--- src/rtl/alu_seq_unit_if.sv ---
// alu_seq_unit_if: request/response bundle between the control FSM and the
// sequenced ALU.
//   master (control side): drives Start, FS, Data_in_A, Data_in_B;
//                          observes Result_out, Flags_out, Busy, Done, Halted, Err.
//   slave  (ALU side):     the mirror image.
// Flags_out is packed as {Z, N, C, V}.
interface alu_seq_unit_if #(
  parameter int unsigned WIDTH = 8
);
  logic             Start;
  logic [3:0]       FS;
  logic [WIDTH-1:0] Data_in_A;
  logic [WIDTH-1:0] Data_in_B;
  logic [WIDTH-1:0] Result_out;
  logic [3:0]       Flags_out;
  logic             Busy;
  logic             Done;
  logic             Halted;
  logic             Err;

  modport master (
    output Start, FS, Data_in_A, Data_in_B,
    input  Result_out, Flags_out, Busy, Done, Halted, Err
  );

  modport slave (
    input  Start, FS, Data_in_A, Data_in_B,
    output Result_out, Flags_out, Busy, Done, Halted, Err
  );
endinterface

--- src/rtl/alu_seq_unit.sv ---
// alu_seq_unit: handshaked ALU with registered result and {Z,N,C,V} flags,
// single-cycle logic/arithmetic/shift operations, a WIDTH-cycle shift-add
// multiplier and a sticky halt state.
//   CLK      rising-edge clock
//   Reset_n  asynchronous active-low reset
//   bus      alu_seq_unit_if.slave: Start/FS/Data_in_A/Data_in_B in,
//            Result_out/Flags_out/Busy/Done/Halted/Err out
module alu_seq_unit #(
  parameter int unsigned WIDTH = 8
) (
  input  logic         CLK,
  input  logic         Reset_n,
  alu_seq_unit_if.slave bus
);
  localparam int unsigned SW = $clog2(WIDTH);
  localparam int unsigned CW = $clog2(WIDTH);

  typedef enum logic [1:0] {
    S_IDLE,
    S_MUL_RUN,
    S_HALT
  } state_t;

  state_t             state_q, state_d;
  logic [WIDTH-1:0]   result_q, result_d;
  logic [3:0]         flags_q, flags_d;
  logic               done_q, done_d;
  logic               err_q, err_d;
  logic [2*WIDTH-1:0] prod_q, prod_d;
  logic [2*WIDTH-1:0] mcand_q, mcand_d;
  logic [WIDTH-1:0]   mplier_q, mplier_d;
  logic [CW-1:0]      cnt_q, cnt_d;

  logic [WIDTH-1:0]   a, b, alu_r;
  logic               alu_c, alu_v, a_min;
  logic [SW-1:0]      shamt;
  logic [WIDTH:0]     add_x, sub_x, shl_x, shr_x;
  logic [2*WIDTH-1:0] mul_sum;

  // Single-cycle datapath, evaluated directly on the presented operands.
  always_comb begin
    a     = bus.Data_in_A;
    b     = bus.Data_in_B;
    shamt = b[SW-1:0];
    add_x = {1'b0, a} + {1'b0, b};
    sub_x = {1'b0, b} - {1'b0, a};
    // The extra bit above (SHL) or below (SHR) catches the last bit shifted
    // out; a zero shift leaves it 0.
    shl_x = {1'b0, a} << shamt;
    shr_x = {a, 1'b0} >> shamt;
    a_min = (a == {1'b1, {(WIDTH-1){1'b0}}});
    alu_r = a;
    alu_c = 1'b0;
    alu_v = 1'b0;
    case (bus.FS)
      4'd1: begin
        alu_r = add_x[WIDTH-1:0];
        alu_c = add_x[WIDTH];
        alu_v = (a[WIDTH-1] == b[WIDTH-1]) && (add_x[WIDTH-1] != a[WIDTH-1]);
      end
      4'd2: begin
        alu_r = sub_x[WIDTH-1:0];
        alu_c = sub_x[WIDTH];
        alu_v = (a[WIDTH-1] != b[WIDTH-1]) && (sub_x[WIDTH-1] != b[WIDTH-1]);
      end
      4'd3: begin
        alu_r = a[WIDTH-1] ? -a : a;
        alu_v = a_min;
      end
      4'd4:  alu_r = ~a;
      4'd5:  alu_r = a & b;
      4'd6: begin
        alu_r = -a;
        alu_v = a_min;
      end
      4'd8:  alu_r = a | b;
      4'd9:  alu_r = a ^ b;
      4'd10: begin
        alu_r = shl_x[WIDTH-1:0];
        alu_c = shl_x[WIDTH];
      end
      4'd11: begin
        alu_r = shr_x[WIDTH:1];
        alu_c = shr_x[0];
      end
      default: ;
    endcase
  end

  always_comb begin
    state_d  = state_q;
    result_d = result_q;
    flags_d  = flags_q;
    done_d   = 1'b0;
    err_d    = 1'b0;
    prod_d   = prod_q;
    mcand_d  = mcand_q;
    mplier_d = mplier_q;
    cnt_d    = cnt_q;
    mul_sum  = prod_q + (mplier_q[0] ? mcand_q : '0);
    case (state_q)
      S_IDLE: begin
        if (bus.Start) begin
          case (bus.FS)
            4'd7:  state_d = S_HALT;
            4'd12: begin
              state_d  = S_MUL_RUN;
              prod_d   = '0;
              mcand_d  = {{WIDTH{1'b0}}, a};
              mplier_d = b;
              cnt_d    = '0;
            end
            4'd13, 4'd14, 4'd15: err_d = 1'b1;
            default: begin
              result_d = alu_r;
              flags_d  = {alu_r == '0, alu_r[WIDTH-1], alu_c, alu_v};
              done_d   = 1'b1;
            end
          endcase
        end
      end
      S_MUL_RUN: begin
        // Partial product lives in prod_q only; Result_out is written once,
        // on the final iteration, straight from the last sum.
        prod_d   = mul_sum;
        mcand_d  = mcand_q << 1;
        mplier_d = mplier_q >> 1;
        cnt_d    = cnt_q + 1'b1;
        if (cnt_q == CW'(WIDTH-1)) begin
          state_d  = S_IDLE;
          result_d = mul_sum[WIDTH-1:0];
          flags_d  = {mul_sum[WIDTH-1:0] == '0, mul_sum[WIDTH-1],
                      |mul_sum[2*WIDTH-1:WIDTH], 1'b0};
          done_d   = 1'b1;
        end
      end
      S_HALT: ;
      default: state_d = S_IDLE;
    endcase
  end

  always_ff @(posedge CLK or negedge Reset_n) begin
    if (!Reset_n) begin
      state_q  <= S_IDLE;
      result_q <= '0;
      flags_q  <= '0;
      done_q   <= 1'b0;
      err_q    <= 1'b0;
      prod_q   <= '0;
      mcand_q  <= '0;
      mplier_q <= '0;
      cnt_q    <= '0;
    end else begin
      state_q  <= state_d;
      result_q <= result_d;
      flags_q  <= flags_d;
      done_q   <= done_d;
      err_q    <= err_d;
      prod_q   <= prod_d;
      mcand_q  <= mcand_d;
      mplier_q <= mplier_d;
      cnt_q    <= cnt_d;
    end
  end

  assign bus.Result_out = result_q;
  assign bus.Flags_out  = flags_q;
  assign bus.Busy       = (state_q == S_MUL_RUN);
  assign bus.Done       = done_q;
  assign bus.Halted     = (state_q == S_HALT);
  assign bus.Err        = err_q;
endmodule

--- src/flat_wrapper.sv ---
// flat-port wrapper written by rule: the top's interface ports become plain ports
module alu_seq_unit_flat 
#(
  parameter int unsigned WIDTH = 8
)
  (CLK, Reset_n, bus_Start, bus_FS, bus_Data_in_A, bus_Data_in_B, bus_Result_out, bus_Flags_out, bus_Busy, bus_Done, bus_Halted, bus_Err);
  alu_seq_unit_if #(.WIDTH(WIDTH)) bus_i ();
  input  logic CLK;
  input  logic Reset_n;
  input wire logic [$bits(bus_i.Start)-1:0] bus_Start;
  input wire logic [$bits(bus_i.FS)-1:0] bus_FS;
  input wire logic [$bits(bus_i.Data_in_A)-1:0] bus_Data_in_A;
  input wire logic [$bits(bus_i.Data_in_B)-1:0] bus_Data_in_B;
  output wire logic [$bits(bus_i.Result_out)-1:0] bus_Result_out;
  output wire logic [$bits(bus_i.Flags_out)-1:0] bus_Flags_out;
  output wire logic [$bits(bus_i.Busy)-1:0] bus_Busy;
  output wire logic [$bits(bus_i.Done)-1:0] bus_Done;
  output wire logic [$bits(bus_i.Halted)-1:0] bus_Halted;
  output wire logic [$bits(bus_i.Err)-1:0] bus_Err;
  assign bus_i.Start = bus_Start;
  assign bus_i.FS = bus_FS;
  assign bus_i.Data_in_A = bus_Data_in_A;
  assign bus_i.Data_in_B = bus_Data_in_B;
  assign bus_Result_out = bus_i.Result_out;
  assign bus_Flags_out = bus_i.Flags_out;
  assign bus_Busy = bus_i.Busy;
  assign bus_Done = bus_i.Done;
  assign bus_Halted = bus_i.Halted;
  assign bus_Err = bus_i.Err;
  alu_seq_unit #(.WIDTH(WIDTH)) u_core (.CLK(CLK), .Reset_n(Reset_n), .bus(bus_i));
endmodule
--- config.mk ---
export PLATFORM = ihp-sg13g2
export DESIGN_NAME = alu_seq_unit_flat
export DESIGN_NICKNAME = d
export VERILOG_FILES = /design/src/rtl/alu_seq_unit_if.sv /design/src/rtl/alu_seq_unit.sv /design/src/flat_wrapper.sv
export SDC_FILE = /design/constraint.sdc
export NUM_CORES = 1
export LEC_CHECK = 0
export BUFFER_PORTS_ARGS = -buffer_cell sg13g2_buf_2
export CORE_ASPECT_RATIO = 1.1
export CORE_MARGIN = 35
export CORE_UTILIZATION = 39
export DETAILED_ROUTE_END_ITERATION = 7
export PLACE_DENSITY_LB_ADDON = 0.12
export SETUP_SLACK_MARGIN = 0.02
export SYNTH_ARGS = -nofsm -noshare
export SYNTH_HDL_FRONTEND = slang
export SYNTH_SLANG_ARGS = --single-unit
--- constraint.sdc ---
create_clock -name CLK -period 3.8 [get_ports CLK]
set_input_delay 0.76 -clock CLK [delete_from_list [all_inputs] [get_ports CLK]]
set_output_delay 0.76 -clock CLK [all_outputs]
set_load 0.02 [all_outputs]
Yosys cells after proc, flatten, opt, wreduce, memory -nomap -nowiden --
Cells that the tools add are included.
Storage, ports and cells: bits in registers 59, output and inout port bits 16, logic and storage cells 98
Operators by class: add/sub/neg operators 5, equality and inequality tests 28, shift-type cells 2, mux-type cells 36, bitwise logic cells 5, reduce and logical (&&, ||, !) cells 13
Operators by type and width (count):
- 16-bit 2-to-1 mux | 5
- 8-bit case mux with 10 select lines | 1
- 16-bit case mux with 2 select lines | 2
- 8-bit 2-to-1 mux | 6
- 4-bit equality test, second input constant | 8
- 8-bit case mux with 2 select lines | 2
- 16-bit adder | 1
- 4-bit by 3-bit equality test with 1-bit output, second input constant | 4
- 8-bit zero test | 2
- 4-bit 2-to-1 mux | 3
- 8-bit by 8-bit adder with 9-bit output | 1
- 8-bit by 3-bit << shifter with 9-bit output | 1
- 9-bit by 3-bit >> shifter with 9-bit output | 1
- 8-bit by 8-bit subtractor with 9-bit output | 1
- 8-bit AND | 1
- 4-bit by 2-bit equality test with 1-bit output, second input constant | 2
- 8-bit equality test, second input constant | 1
- 8-bit negation | 1
- 8-bit inverter | 1
- 8-bit OR | 1
- 4-bit case mux with 2 select lines | 1
- 4-bit AND reduction | 2
- 8-bit OR reduction | 1
- 8-bit bitwise XOR | 1
- 27 further kinds | 39

Longest topological paths before layout --
Gate-level depths: netlist of the first run.
word-level depth 7, gate-level depth with buffers 13, mapped depth without buffers 10

Worst setup path after synthesis of the first run --
OpenSTA, ideal clock, no wires.
path type input port to flip-flop, start point input bus_Data_in_B[3], end point register u_core.flags_q[3] (netlist: u_core.bus.Flags_out[3]), library setup time 0.128 ns, arrival time 2.044 ns, path slack 1.627 ns, stages 11, cells stage by stage buf_1 -> nand2b_1 -> and3_1 -> a21oi_1 -> xnor2_1 -> a221oi_1 -> nor2_1 -> or4_1 -> nor4_1 -> nand3_1 -> o21ai_1
On the way: word-level cells in the longest chain between the ends 6, elaborated cells between the ends (all ways) 10, those cells by class 2 x add/sub; 4 x mux; 3 x bitwise; 1 x reduce/logical
RTL lines:
- start: declaration | line flat_wrapper.sv:13 | input wire logic [$bits(bus_i.Data_in_B)-1:0] bus_Data_in_B;
- 8-bit by 8-bit subtractor with 9-bit output, or another cell as far along | line alu_seq_unit.sv:46 | sub_x = {1'b0, b} - {1'b0, a};
- 8-bit case mux with 10 select lines (*) | line alu_seq_unit.sv:55 | case (bus.FS)
- 8-bit zero test (*) | line alu_seq_unit.sv:116 | flags_d = {alu_r == '0, alu_r[WIDTH-1], alu_c, alu_v};
- 4-bit 2-to-1 mux (*) | line alu_seq_unit.sv:104 | case (bus.FS)
- 4-bit 2-to-1 mux (*) | line alu_seq_unit.sv:103 | if (bus.Start) begin
- 4-bit case mux with 2 select lines (*) | line alu_seq_unit.sv:101 | case (state_q)
- end signal: assignment | line alu_seq_unit.sv:156 | flags_q <= flags_d;
- end: declaration | line alu_seq_unit.sv:26 | logic [3:0] flags_q, flags_d;
Mark *: on every way between the ends. The rest lies on a longest branch, timed or not. The select of a mux whose other input is x is not followed. A chain may end at the register's enable or synchronous reset.

Final worst setup path of the first run --
start point register u_core.mplier_q[0], end point register u_core.flags_q[1] (netlist: u_core.bus.Flags_out[1])
On the way: word-level cells in the longest chain between the ends 5
RTL lines:
- start: declaration | line alu_seq_unit.sv:31 | logic [WIDTH-1:0] mplier_q, mplier_d;
- start signal: assignment | line alu_seq_unit.sv:161 | mplier_q <= mplier_d;
- 16-bit 2-to-1 mux | line alu_seq_unit.sv:100 | mul_sum = prod_q + (mplier_q[0] ? mcand_q : '0);
- 16-bit adder | line alu_seq_unit.sv:100
- 8-bit OR reduction | line alu_seq_unit.sv:133 | |mul_sum[2*WIDTH-1:WIDTH], 1'b0};
- 4-bit 2-to-1 mux | line alu_seq_unit.sv:129 | if (cnt_q == CW'(WIDTH-1)) begin
- 4-bit case mux with 2 select lines | line alu_seq_unit.sv:101
No other way between the ends. The select of a mux whose other input is x is not followed.

==> results.md, run 1 <==
Run status:
- The run finished, with violations left.
- The checks that failed: fanout limit.

Logic synthesis:
- The top cell type by total area after synthesis is sg13g2_dfrbpq_1.
- Yosys attributes the largest share of cell area to sg13g2_dfrbpq_1 25%, sg13g2_o21ai_1 8.1%, sg13g2_nand2_1 6.1%.
- In the synthesized netlist the dominant register cell turns out to be sg13g2_dfrbpq_1.
- The number of distinct library cell variants in the gate-level netlist after synthesis is 37.
- The mapped cell area is 0.0114 mm2.
- The sequential-to-total area share from yosys stat is between 20% and 30%.
- Synthesis produced 938 cells.
- For this run, the number of Yosys warnings is 1.
- Counting flops and latches in the post-synthesis netlist gives 58.
- A synthesized cell averages 12.1 um2.
- The synthesized netlist net count is roughly 960.
- The area fraction of the dominant cell type after synthesis is 24.9%.

Clock tree:
- The clock buffer count from CTS is 17.
- The worst-case clock buffer depth is 2.
- The clock-pin slew on the worst setup and hold paths is around 30 ps.
- The tree is rooted in a sg13g2_buf_8.
- The number of hold buffers added after cts is 0.
- The H-tree generated during clock tree synthesis spans 4 levels.
- Clock latency on the worst-skew pair, taken at its later pin, is 300 ps.
- TritonCTS built the clock tree.
- The post-CTS resize count is 0.
- In this run the post-CTS setup repair buffer count came out at 0.
- For this design, the sink count on the clock tree is 58.

Setup path:
- The biggest fanout along the worst timing path is 8.
- The data required time of the worst path is 3970 ps.
- Setup slack on the worst reg-to-reg path comes out at 1330 ps.
- The worst setup path is launched from a flip-flop.
- The class of the most critical setup path is reg2reg.
- The number of cells on the worst reg-to-reg path is 12.
- The startpoint of the worst register-to-register path is u_core.mplier_q[0]$_DFFE_PN0P_.
- For the worst setup path, the data arrival time is 2650 ps.
- The destination of the worst register-to-register timing path is u_core.bus.Flags_out[1]$_DFFE_PN0P_.
- The endpoint class of the critical path is a flip-flop.
- Tracing the worst setup path back leads to its startpoint at u_core.mplier_q[0]$_DFFE_PN0P_.
- The critical path ends at u_core.bus.Flags_out[1]$_DFFE_PN0P_.

Route:
- For this run, design rule violations remaining after detail routing come to 0.
- Summed over all layers, the routed wires come to approximately 28 mm.
- After detailed routing, the average wire length per cell comes to 28.6 um.
- The detailed-route vias per instance is roughly 6.8.
- The first routing iteration left roughly 440 violations.
- The number of detailed-routing iterations run before antenna repair is 4.
- The count of nets left with antenna violations once routing finished came out at 0.
- The detailed-route via count is 6745.

Die:
- The die covers 0.0581 mm2.
- The placeable core region is 0.0283 mm2.
- Once the floorplan was initialized, standard cells occupied between 40% and 50% of the core.
- The flow inserted 0 tap cells.
- The floorplan step set the die width to between 200 and 250 um.
- The die is 249 um tall.
- In this run the core area contains 46 standard-cell rows.
- The count of pins on the block boundary is 39.

STA:
- The time the final worst path needs with I/O delays and setup is 2470 ps.
- Across all hold checks on the routed design, the worst slack comes to 282 ps.
- The final critical path takes up 65.0% of the cycle.
- The max-fanout violation count is 1.
- The number of hold violations in the final report is 0.
- Headroom to the max-slew limit came out at 71.6%.
- Setup repair after global routing left no endpoint under its margin.
- The worst clock skew on the final layout is 9.92 ps.
- Derived from the worst setup path, the maximum achievable clock frequency is between 400 and 500 MHz.
- The count of pins over their slew limit was 0.
- For the final routed database, the setup TNS stands at 0 ps.
- Setup violations remaining at the end of the flow were counted as 0.
- The slew of the pin with the lowest slew margin is about 700 ps.

Placed design:
- The count of input and output buffers is 38.
- The HPWL after detailed placement is 22.3 mm.
- The instance area at placement is 0.0114 mm2.
- The congestion estimate from routability-driven global placement came to a little under 0.5.

GRT:
- Entering global routing, the biggest net connects 17 pins.
- Global routing consumed, over all layers together, 6.34% of the routing resources.
- The number of global-route vias before repair was 6534.
- The total grt overflow is 0.
- The initial antenna violation count is 0.
- The wire length of the first global-routing pass is 43.4 mm.

Pwr:
- The overall power after layout is about 3.3 mW.
- The leakage dissipation is 1060 nW.
- The highest ir drop seen on vdd is 6050 uV.
- In this run the power density over the cells is 268 mW/mm2.

Finish:
- Cells fill about 43% of the core in the end.
- With fillers left out, the area of the finished cells amounts to 0.0122 mm2.
- The fraction of layout instances using a drive strength above 1 is 6.48%.
- The number of fill cells is 1834.
- The repair_antennas step left the layout with diodes totalling 0.
- Leaving out fill and tap cells, the most frequent cells in the layout are 102 x sg13g2_o21ai_1, 96 x sg13g2_nand2_1, 96 x sg13g2_buf_1.
- The most frequent standard cell in the layout excluding fill and tap cells is sg13g2_o21ai_1.
- The count of nets after finishing is 1006.
- Relative to the synthesized area, the layout overhead comes to 6.75%.

Flow run:
- Max-cap violations in this run came to 0.

Worst hold path:
- In this run the worst hold path is classified as reg2reg.
-- critical path, cell delays in order, from the launching register on --
cell and delay, ps:
sg13g2_dfrbpq_1 240, sg13g2_buf_1 160, sg13g2_buf_1 210, sg13g2_o21ai_1 120, sg13g2_nor3_1 180, sg13g2_a221oi_1 140
sg13g2_nor4_2 260, sg13g2_o21ai_1 270, sg13g2_mux2_2 220, sg13g2_or3_1 150, sg13g2_a221oi_1 170, sg13g2_a21o_1 150
sg13g2_nand3_1 70
-- metrics by stage --
step | cells | setup WS (ps)
CTS | 987 | 1320
detailed placement | 964 | 1040
global placement | 964 | 1040
finish | 987 | 1330
floorplan | 938 | 1630
global route | 987 | 1110
-- worst min-delay path by stage --
stage,depth (start not counted),start,slack (ps),endpoint
2_1_floorplan,2,u_core.mplier_q[4]$_DFFE_PN0P_,260,u_core.mplier_q[4]$_DFFE_PN0P_
3_3_place_gp,2,u_core.bus.Result_out[4]$_DFFE_PN0P_,270,u_core.bus.Result_out[4]$_DFFE_PN0P_
3_5_place_dp,2,u_core.mplier_q[2]$_DFFE_PN0P_,280,u_core.mplier_q[2]$_DFFE_PN0P_
4_1_cts,2,u_core.mplier_q[2]$_DFFE_PN0P_,280,u_core.mplier_q[2]$_DFFE_PN0P_
5_1_grt,2,u_core.bus.Result_out[4]$_DFFE_PN0P_,300,u_core.bus.Result_out[4]$_DFFE_PN0P_
6_report,2,u_core.bus.Result_out[4]$_DFFE_PN0P_,280,u_core.bus.Result_out[4]$_DFFE_PN0P_
-- cells by family after synthesis --
logic type	after synthesis	share of synthesized area (%)
AND/OR/NAND/NOR	395	30.3
XOR/XNOR	35	4.46
multiplexers	24	4.36
AO/OA/AOI/OAI	270	24.4
buffers and inverters	156	11.6
flip-flops	58	24.9
-- layout make-up --
class                   count  area, um2  share of cell area [%]
clock buffers              17        749                    6.16
flip-flops and latches     58       2840                    23.4
inverters                  48        263                    2.16
multi-input cells         724       7240                    59.5
repair buffers            134       1040                    8.56
clock inverters             6       32.7                   0.268
-- state kept, by name (all words and copies together) (netlist names), 2 cells and up --
register,count
u_core.bus.Flags_out,4
u_core.bus.Result_out,7
u_core.cnt_q,3
u_core.mcand_q,16
u_core.mplier_q,8
u_core.prod_q,16
u_core.state_q,2
-- synthesized netlist by cell type, types with 3 or more instances --
cell type        number
sg13g2_buf_2         19
sg13g2_nor4_2         4
sg13g2_nand4_1       12
sg13g2_or2_1          8
sg13g2_inv_1         47
sg13g2_nor2b_1       14
sg13g2_a22oi_1       33
sg13g2_o21ai_1      102
sg13g2_xnor2_1       24
sg13g2_a221oi_1      29
sg13g2_nor3_1        39
sg13g2_or3_1          7
sg13g2_nor4_1        15
sg13g2_nand3_1       44
sg13g2_nand2_1       96
sg13g2_a21o_1        30
sg13g2_buf_1         72
sg13g2_mux2_1        20
sg13g2_dfrbpq_1      58
sg13g2_buf_8          9
sg13g2_xor2_1        11
sg13g2_nor2_1        87
sg13g2_buf_4          7
sg13g2_nand3b_1       8
sg13g2_mux4_1         3
sg13g2_and2_1        22
sg13g2_and3_1         7
sg13g2_a21oi_1       75
sg13g2_nand2b_1      27
-- power by group --
group	total [mW]	switching, mW	internal (mW)
clock	0.880	0.246	0.633
sequential	1.31	0.166	1.15
combinational	1.06	0.670	0.394
total	3.26	1.08	2.18
-- metal layers --
layer | part of all wire (%) | track usage [%] | vias to the layer above | wire length [um]
Metal2 | 51 | 16.0 | 3139 | 14500
Metal5 | 0 | 0 | - | 0
Metal1 | - | - | 3413 | -
Metal3 | 44 | 9.88 | 193 | 12300
Metal4 | 5.2 | 0.192 | 0 | 1480
Note: power is estimated with default switching activity, not from simulation.
==> run 2: changes to the inputs <==
--- a/config.mk
+++ b/config.mk
@@ -5,6 +5,7 @@
 export SDC_FILE = /design/constraint.sdc
 export NUM_CORES = 1
 export LEC_CHECK = 0
+export ABC_AREA = 1
 export BUFFER_PORTS_ARGS = -buffer_cell sg13g2_buf_2
 export CORE_ASPECT_RATIO = 1.1
 export CORE_MARGIN = 35
==> constraint.sdc (replaced) <==
create_clock -name CLK -period 2.26 [get_ports CLK]
set_input_delay 0.452 -clock CLK [delete_from_list [all_inputs] [get_ports CLK]]
set_output_delay 0.452 -clock CLK [all_outputs]
set_load 0.02 [all_outputs]
==> run 2 against run 1 <==
  * Sequential power increased by 44%
  * Clock skew decreased by 6.3 ps
  * Routed wire length decreased by 21%
  * Count of clock-buffer cells in the layout unchanged
  * Synthesized cell count decreased by 20%
  * Area after synthesis decreased by 25%
  * Flip-flop and latch count unchanged
  * Critical path type unchanged
  * Register-to-register slack got worse by 1100 ps
  * First-iteration DRC count decreased by 31%
  * Highest routed layer unchanged
  * Sequential share of layout area increased by 4.5 points
  * Combinational power decreased by 18%
  * The flow still finishes with violations (fanout limit)
  * Total power increased by 30%
==> results.md, run 2 <==
Run status:
- The flow ran to the end, but the final reports show violations.
- The checks that failed: fanout limit.

Logic synthesis:
- The sequential-to-total area share from yosys stat is 33.1% (+8.1 points).
- The area fraction of the dominant cell type after synthesis came to 33.1% (+8.1 points).
- The number of distinct library cell variants in the gate-level netlist after synthesis came to 29 (-22%).
- The most repeated cell in the gate-level netlist after synthesis is sg13g2_nand2_1.
- The synthesized design spends more area on one cell type than any other, namely sg13g2_dfrbpq_1.
- The synthesized instance count is 750 (-20%).
- Counting instances in the post-synthesis netlist gives the leading cell types as 137 x sg13g2_nand2_1, 111 x sg13g2_inv_1, 82 x sg13g2_o21ai_1.
- The synthesized flop and latch total came to 58 (unchanged).
- The synthesized area per cell is 11.5 um2 (-5.7%).
- The total number of yosys warnings was 1 (unchanged).
- The most used flip-flop cell after synthesis is sg13g2_dfrbpq_1.
- The mapped cell area came to 0.00860 mm2 (-25%).
- The synthesized netlist net count is 773 (-20%).
- Sorting the synthesized cells by area gives the leading types as sg13g2_dfrbpq_1 33%, sg13g2_nand2_1 12%, sg13g2_o21ai_1 8.7%.

STA:
- The count of pins over their slew limit is 0 (unchanged).
- The maximum clock frequency was 481 MHz (+19%).
- The worst-case headroom to the max-slew limit is 81.6% (+10 points).
- The slew of the pin with the lowest slew margin is 462 ps (-250 ps).
- The portion of the clock cycle consumed by the worst path in the final layout came to 92.0% (+27 points).
- The number of hold violations in the final report is 0 (unchanged).
- The max-fanout violation count is 1 (unchanged).
- The worst clock skew on the final layout is 3.66 ps (-6.26 ps).
- Setup repair after global routing could not meet its margin everywhere.
- The post-layout worst setup margin is 180 ps (-1150 ps).
- The time the final worst path needs with I/O delays and setup was 2080 ps (-392 ps).
- The number of failing setup endpoints in the final timing report is 0 (unchanged).
- The summed negative setup slack over all endpoints is 0 ps (unchanged).

Worst hold path:
- The endpoint of the worst hold path is u_core.mplier_q[2]$_DFFE_PN0P_.
- The launch instance of the worst min-delay path is u_core.mplier_q[2]$_DFFE_PN0P_.
- The type of the tightest min-delay check is reg2reg.
- The cell depth of the worst hold path came to 2 (unchanged).

Clock tree:
- TritonCTS built the clock tree.
- The clock-pin slew on the worst setup and hold paths came to 30 ps (about the same).
- The clock buffer count from CTS came to 17 (unchanged).
- The insertion delay to the later sink of the worst-skew pair is 290 ps (about the same).
- The worst-case clock buffer depth was 2 (unchanged).
- The number of H-tree levels is 4 (unchanged).
- The tree is rooted in a sg13g2_buf_8.
- The number of hold buffers added after cts is 0 (unchanged).
- The number of sinks handled by clock tree synthesis was 58 (unchanged).

Finish:
- Relative to the synthesized area, the layout overhead comes to 18.8%.
- Leaving out fill and tap cells, the most frequent cells in the layout are 136 x sg13g2_nand2_1, 117 x sg13g2_inv_1, 97 x sg13g2_buf_1.
- The fraction of layout instances using a drive strength above 1 came to 10.8% (+4.3 points).
- The count of inserted antenna diode cells is 0 (unchanged).
- The count of nets after finishing was 901 (-10%).
- The library cell used most frequently in the layout, excluding fill and tap cells, is sg13g2_nand2_1.
- The largest registers in the layout are u_core.mcand_q: 16 flops, u_core.prod_q: 16 flops, u_core.mplier_q: 8 flops.

Setup path:
- The data required time of the worst path is 2440 ps (-1530 ps).
- The signal arrival time at the worst endpoint is 2250 ps (-400 ps).
- The endpoint class of the critical path is a flip-flop.
- The worst setup path is launched from a flip-flop.
- The minimum setup slack among reg-to-reg paths came to 180 ps (-1150 ps).
- The startpoint identified for the worst register-to-register timing path is u_core.mplier_q[0]$_DFFE_PN0P_.
- The count of cells along the worst register-to-register path was 23 (+11).
- The biggest fanout along the worst timing path was 7 (-1).
- The worst setup path startpoint is u_core.mplier_q[0]$_DFFE_PN0P_.
- The destination of the worst register-to-register timing path is u_core.bus.Flags_out[1]$_DFFE_PN0P_.
- By startpoint and endpoint, the worst setup path is classified as reg2reg.

GRT:
- The maximum number of pins on one net before global-route repair is 17 (unchanged).
- The total grt overflow is 0 (unchanged).
- The Metal2 usage in global routing is 15.7% (-0.25 points).
- The global-route Metal4 utilization is 0.117% (-0.075 points).
- Metal2 is the most crowded layer.
- The initial antenna violation count is 0 (unchanged).
- The total track usage came to 6.22% (-0.12 points).
- The number of global-route vias before repair is 5346 (-18%).
- The fraction of Metal3 tracks used by global routing is 9.69% (-0.19 points).
- The wire length of the first global-routing pass is 34.7 mm (-20%).

Flow run:
- The reported max-cap violation count is 0 (unchanged).

Die:
- The count of pins on the block boundary was 39 (unchanged).
- The count of standard-cell rows is 40 (-13%).
- The width of the die was 212 um (-9.2%).
- The placeable core region was 0.0213 mm2 (-25%).
- The effective utilization at floorplan is 40.3% (about the same).
- The die boundary height was 226 um (-9.5%).
- The die footprint is 0.0478 mm2 (-18%).
- The count of inserted tapcells came to 0 (unchanged).

Route:
- The count of antenna-violating nets left after detailed routing is 0 (unchanged).
- The DRC marker count from the first detailed-route iteration was 303 (-31%).
- The routed wire length was 22.2 mm (-21%).
- The detailed-route via count is 5427 (-20%).
- The number of detailed-routing iterations run before antenna repair is 4 (unchanged).
- The routed wirelength normalized by instance count is 25.1 um (-12%).
- The remaining design rule violation count is 0 (unchanged).
- The detailed-route vias per instance came to 6.15 (-10%).

Pwr:
- The highest ir drop seen on vdd came to 10900 uV (+79%).
- The overall power after layout is 4.23 mW (+30%).
- The total power density per cell area is 415 mW/mm2 (+55%).
- The leakage dissipation came to 724 nW (-31%).

Placed design:
- The count of input and output buffers is 38 (unchanged).
- The HPWL after detailed placement is 18.2 mm (-19%).
- The placement-stage worst setup slack was -27.3 ps (-1060 ps).
- The routability congestion estimate from global placement is 0.512 (+4.6%).
run 2: cells by family after synthesis:
group / after synthesis / share of synthesized area (%)
mux: 2 / 0.422
flops: 58 / 33.1
xor+xnor: 13 / 2.20
buf+inv: 147 / 10.7
simple gates: 360 / 34.7
compound gates: 170 / 18.9
run 2: area by class of cell:
class | count | area (um2)
fill | 1429 | 11100
multi-input combinational | 545 | 4840
inverter | 113 | 619
sequential | 58 | 2840
clock buffer | 17 | 749
clock inverter | 6 | 32.7
timing repair buffer | 143 | 1130
run 2: through the flow:
stage	std cells	util, %	hold WS (ps)	cell area [um2]
3_5_place_dp	849	43.8	284	9340
5_1_grt	882	47.9	302	10200
3_3_place_gp	849	43.8	279	9340
2_1_floorplan	750	-	268	8600
4_1_cts	872	47.4	292	10100
6_report	882	47.9	289	10200
run 2: where the power goes:
group          switching (mW)  internal (mW)
logic                   0.554          0.315
registers               0.119           1.77
clock network           0.405           1.06
run 2: what timing repair did:
item,CTS,global route
gates resized for setup,0,6
setup buffers,0,10
endpoints found under the setup margin,0,2
run 2: worst max-delay path by stage:
stage	cells after the start	slack (ps)	end
after floorplan	21	240	u_core.bus.Flags_out[1]$_DFFE_PN0P_
after global placement	16	60	u_core.bus.Flags_out[2]$_DFFE_PN0P_
after detailed placement	24	-30	u_core.bus.Flags_out[1]$_DFFE_PN0P_
after CTS	23	40	u_core.bus.Flags_out[1]$_DFFE_PN0P_
after global routing	25	-5	u_core.bus.Flags_out[1]$_DFFE_PN0P_
final	23	180	u_core.bus.Flags_out[1]$_DFFE_PN0P_
run 2: critical path: stages (launching register included):
cell	delay [ps]
sg13g2_dfrbpq_2	220
sg13g2_buf_2	140
sg13g2_buf_2	140
sg13g2_a21oi_1	90
sg13g2_nor2_1	110
sg13g2_inv_1	70
sg13g2_nor2_1	80
sg13g2_nand3_1	140
sg13g2_nand2_2	60
sg13g2_nand2_2	70
sg13g2_nand2_2	50
sg13g2_nand3_1	130
sg13g2_nand2_2	80
sg13g2_nand2_2	50
sg13g2_nand2_2	50
sg13g2_nand2_2	60
sg13g2_nand2_2	40
sg13g2_nand2_2	40
sg13g2_nand2b_1	40
sg13g2_nand3_1	80
sg13g2_buf_2	120
sg13g2_nand2_2	40
sg13g2_nand2_2	40
sg13g2_nand2_2	30
run 2: routing by layer:
metal	vias to the layer above	wire, um
Metal4	0	1220
Metal5	-	0
Metal2	2494	11300
Metal3	190	9650
Metal1	2743	-
==> run 3: changes to the inputs <==
--- a/config.mk
+++ b/config.mk
@@ -12,6 +12,7 @@
 export CORE_UTILIZATION = 39
 export DETAILED_ROUTE_END_ITERATION = 7
 export PLACE_DENSITY_LB_ADDON = 0.12
+export RECOVER_POWER = 100
 export SETUP_SLACK_MARGIN = 0.02
 export SYNTH_ARGS = -nofsm -noshare
 export SYNTH_HDL_FRONTEND = slang
==> run 3 against run 2 <==
  * The run still ends with fanout limit unresolved
  * Total power down 0.60%
  * Hold slack improved by 0.59 ps
  * Critical path type unchanged
  * Count of clock-buffer cells in the layout stayed put
  * Die area is the same
  * Clock power hardly changed
  * Fmax increased by 0.74%
  * Sequential power barely moved
  * Cell area is 0.43% lower
  * Critical endpoint unchanged
  * Global-route usage is the same
==> results.md, run 3 (synthesized netlist as in run 2, its figures left out) <==
Route:
- The Metal3 routed wirelength was 9.67 mm (+0.25%).
- The DRC marker count from the first detailed-route iteration is 332 (+9.6%).
- The count of antenna-violating nets left after detailed routing was 0 (unchanged).
- The detailed-route via count is 5407 (-0.37%).
- The routed wire length is 22.2 mm (about the same).
- The remaining design rule violation count was 0 (unchanged).
- The routed wirelength normalized by instance count is 25.1 um (about the same).
- The number of detailed-routing iterations run before antenna repair is 4 (unchanged).
- The Metal2 routed wirelength after detailed routing is 11.3 mm (-0.38%).
- The Metal4 routed wirelength came to 1.22 mm (about the same).
- The detailed-route vias per instance is 6.13 (-0.37%).

Setup path:
- The cell occurring most often along the worst timing path is sg13g2_nand2_2.
- The class of the most critical setup path is reg2reg.
- The critical path launch point type is a flip-flop.
- The largest stage delay on the critical path is 220 ps (about the same).
- The most critical setup path has its startpoint at u_core.mplier_q[0]$_DFFE_PN0P_.
- The count of buffering cells on the critical path with inverters included is 4 (unchanged).
- The signal arrival time at the worst endpoint is 2240 ps (about the same).
- In this run the critical register-to-register path is launched from u_core.mplier_q[0]$_DFFE_PN0P_.
- The cell family contributing the most delay on the critical path is simple AND/OR/NAND/NOR gates.
- The count of cell instances traversed by the critical path is 23 (unchanged).
- The minimum setup slack among reg-to-reg paths is 200 ps (+20 ps).
- The slowest stage of the critical path belongs to the cell sg13g2_dfrbpq_2.
- The signal on the critical path passes through buf_2, buf_2, a21oi_1, nor2_1, inv_1, nor2_1, nand3_1, nand2_2, nand2_2, nand2_2, nand3_1, nand2_1, nand2_2, nand2_2, nand2_2, nand2_2, nand2_2, nand2b_1, nand3_1, buf_2, nand2_2, nand2_2, nand2_2.
- The endpoint class of the critical path is a flip-flop.
- The critical path endpoint is u_core.bus.Flags_out[1]$_DFFE_PN0P_.
- The data required time of the worst path is 2440 ps (about the same).
- The count of cells along the worst register-to-register path was 23 (unchanged).
- The biggest fanout along the worst timing path was 7 (unchanged).
- The destination of the worst register-to-register timing path is u_core.bus.Flags_out[1]$_DFFE_PN0P_.

Die:
- The count of standard-cell rows was 40 (unchanged).
- The die boundary height is 226 um (unchanged).
- The width of the die is 212 um (unchanged).
- The effective utilization at floorplan is 40.3% (unchanged).
- The die footprint is 0.0478 mm2 (unchanged).
- The placeable core region is 0.0213 mm2 (unchanged).
- The count of pins on the block boundary came to 39 (unchanged).
- The count of inserted tapcells is 0 (unchanged).

STA:
- The count of pins over their slew limit is 0 (unchanged).
- The worst clock skew on the final layout is 3.85 ps (+0.185 ps).
- The number of failing setup endpoints in the final timing report is 0 (unchanged).
- The maximum clock frequency was 484 MHz (+0.74%).
- Setup repair after global routing could not meet its margin everywhere.
- The time the final worst path needs with I/O delays and setup is 2060 ps (-15.3 ps).
- The portion of the clock cycle consumed by the worst path in the final layout is 91.3% (-0.68 points).
- The max-fanout violation count is 1 (unchanged).
- The worst-case headroom to the max-slew limit came to 81.8% (+0.24 points).
- The slew of the pin with the lowest slew margin was 456 ps (-6.01 ps).
- The number of hold violations in the final report came to 0 (unchanged).
- The tightest hold margin is 290 ps (+0.589 ps).

Finish:
- The area growth from synthesis to layout is 18.3%.
- The area used by multi-input combinational logic is 0.00483 mm2 (-0.15%).
- The flip-flop and latch area was 0.00284 mm2 (unchanged).
- The final non-filler cell total is 882 (unchanged).
- The count of nets after finishing is 901 (unchanged).
- The fraction of layout instances using a drive strength above 1 came to 8.28% (-2.5 points).
- The library cell used most frequently in the layout, excluding fill and tap cells, is sg13g2_nand2_1.
- The top cell types in the final layout, fill and taps aside, are 138 x sg13g2_nand2_1, 118 x sg13g2_inv_1, 116 x sg13g2_buf_1.
- The number of fill cells is 1437 (+0.56%).
- The count of inserted antenna diode cells is 0 (unchanged).
- In the final layout, the registers with the most flip-flops are u_core.mcand_q: 16 flops, u_core.prod_q: 16 flops, u_core.mplier_q: 8 flops.

Clock tree:
- The number of H-tree levels was 4 (unchanged).
- The worst-case clock buffer depth came to 2 (unchanged).
- The clock-pin slew on the worst setup and hold paths is 30 ps (about the same).
- The number of sinks handled by clock tree synthesis is 58 (unchanged).
- The number of hold buffers added after cts is 0 (unchanged).
- The cell at the root of the clock tree is sg13g2_buf_8.
- The insertion delay to the later sink of the worst-skew pair came to 290 ps (about the same).
- The clock buffer count from CTS was 17 (unchanged).
- TritonCTS built the clock tree.

Run status:
- The final reports fail on fanout limit.
- The flow ran to the end, but the final reports show violations.

Pwr:
- The highest ir drop seen on vdd came to 10800 uV (about the same).
- The total power density per cell area is 414 mW/mm2 (-0.18%).
- The leakage dissipation is 723 nW (about the same).

Placed design:
- The routability congestion estimate from global placement came to 0.512 (unchanged).
- The count of placed standard cells including taps is 849 (unchanged).
- The HPWL after detailed placement came to 18.2 mm (unchanged).
- The count of input and output buffers is 38 (unchanged).

Worst hold path:
- The min-delay analysis places its worst path in the category reg2reg.

GRT:
- The number of global-route vias before repair came to 5346 (unchanged).
- The total track usage is 6.22% (unchanged).
- The total grt overflow was 0 (unchanged).
- The wire length of the first global-routing pass is 34.7 mm (unchanged).
- The initial antenna violation count is 0 (unchanged).
- The maximum number of pins on one net before global-route repair is 17 (unchanged).

Flow run:
- The reported max-cap violation count is 0 (unchanged).
run 3: cell count changes in the layout (fill, tap and decap cells not counted):
cell,change
sg13g2_buf_1,+19
sg13g2_buf_2,-19
sg13g2_inv_1,+1
sg13g2_inv_2,-1
sg13g2_nand2_2,-2
sg13g2_nand2_1,+2
run 3: per-stage QoR:
step           setup WS, ps  utilization [%]  power, mW  area, um2  setup TNS, ps
3_5_place_dp          -27.3             43.8       2.77       9340          -29.5
4_1_cts                35.7             47.4       4.25      10100              0
3_3_place_gp           58.2             43.8       2.75       9340              0
5_1_grt               -1.27             47.7       4.41      10200          -1.27
2_1_floorplan           243                -       2.44       8600              0
6_report                196             47.7       4.21      10200              0
run 3: per-layer routing:
metal,up-vias,GRT usage (%),share of wire [%]
Metal4,2,0.117,5.5
Metal5,-,0,0.081
Metal3,177,9.69,44
Metal1,2742,-,-
Metal2,2486,15.7,51
run 3: final cells by class:
type                    count  share of cell area, %
clock buffers              17                   7.37
flip-flops and latches     58                   28.0
inverters                 113                   6.07
clock inverters             6                  0.321
multi-input cells         545                   47.5
repair buffers            143                   10.7
run 3: repair_timing:
item / in CTS / in global routing
gates resized for setup: 0 / 6
endpoints found under the setup margin: 0 / 2
setup buffers: 0 / 10
run 3: worst min path at each step:
stage	startpoint	end	slack (ps)	cells after the start
after CTS	u_core.mplier_q[1]$_DFFE_PN0P_	u_core.mplier_q[1]$_DFFE_PN0P_	290	2
after detailed placement	u_core.mplier_q[1]$_DFFE_PN0P_	u_core.mplier_q[1]$_DFFE_PN0P_	280	2
after floorplan	u_core.mcand_q[6]$_DFFE_PN0P_	u_core.mcand_q[6]$_DFFE_PN0P_	270	2
after global placement	u_core.prod_q[6]$_DFFE_PN0P_	u_core.prod_q[6]$_DFFE_PN0P_	280	2
after global routing	u_core.prod_q[10]$_DFFE_PN0P_	u_core.prod_q[10]$_DFFE_PN0P_	300	2
final	u_core.mplier_q[2]$_DFFE_PN0P_	u_core.mplier_q[2]$_DFFE_PN0P_	290	2
run 3: worst reg2reg max path: stages, from the launching register on:
cell             delay (ps)
sg13g2_dfrbpq_2         220
sg13g2_buf_2            140
sg13g2_buf_2            140
sg13g2_a21oi_1           90
sg13g2_nor2_1           110
sg13g2_inv_1             70
sg13g2_nor2_1            80
sg13g2_nand3_1          140
sg13g2_nand2_2           60
sg13g2_nand2_2           70
sg13g2_nand2_2           50
sg13g2_nand3_1           90
sg13g2_nand2_1           90
sg13g2_nand2_2           60
sg13g2_nand2_2           50
sg13g2_nand2_2           60
sg13g2_nand2_2           40
sg13g2_nand2_2           40
sg13g2_nand2b_1          40
sg13g2_nand3_1           80
sg13g2_buf_2            120
sg13g2_nand2_2           40
sg13g2_nand2_2           40
sg13g2_nand2_2           30
run 3: report_power, final:
group / internal, mW / switching, mW
Combinational: 0.294 / 0.553
Sequential: 1.77 / 0.118
Clock: 1.06 / 0.404
Total: 3.13 / 1.07
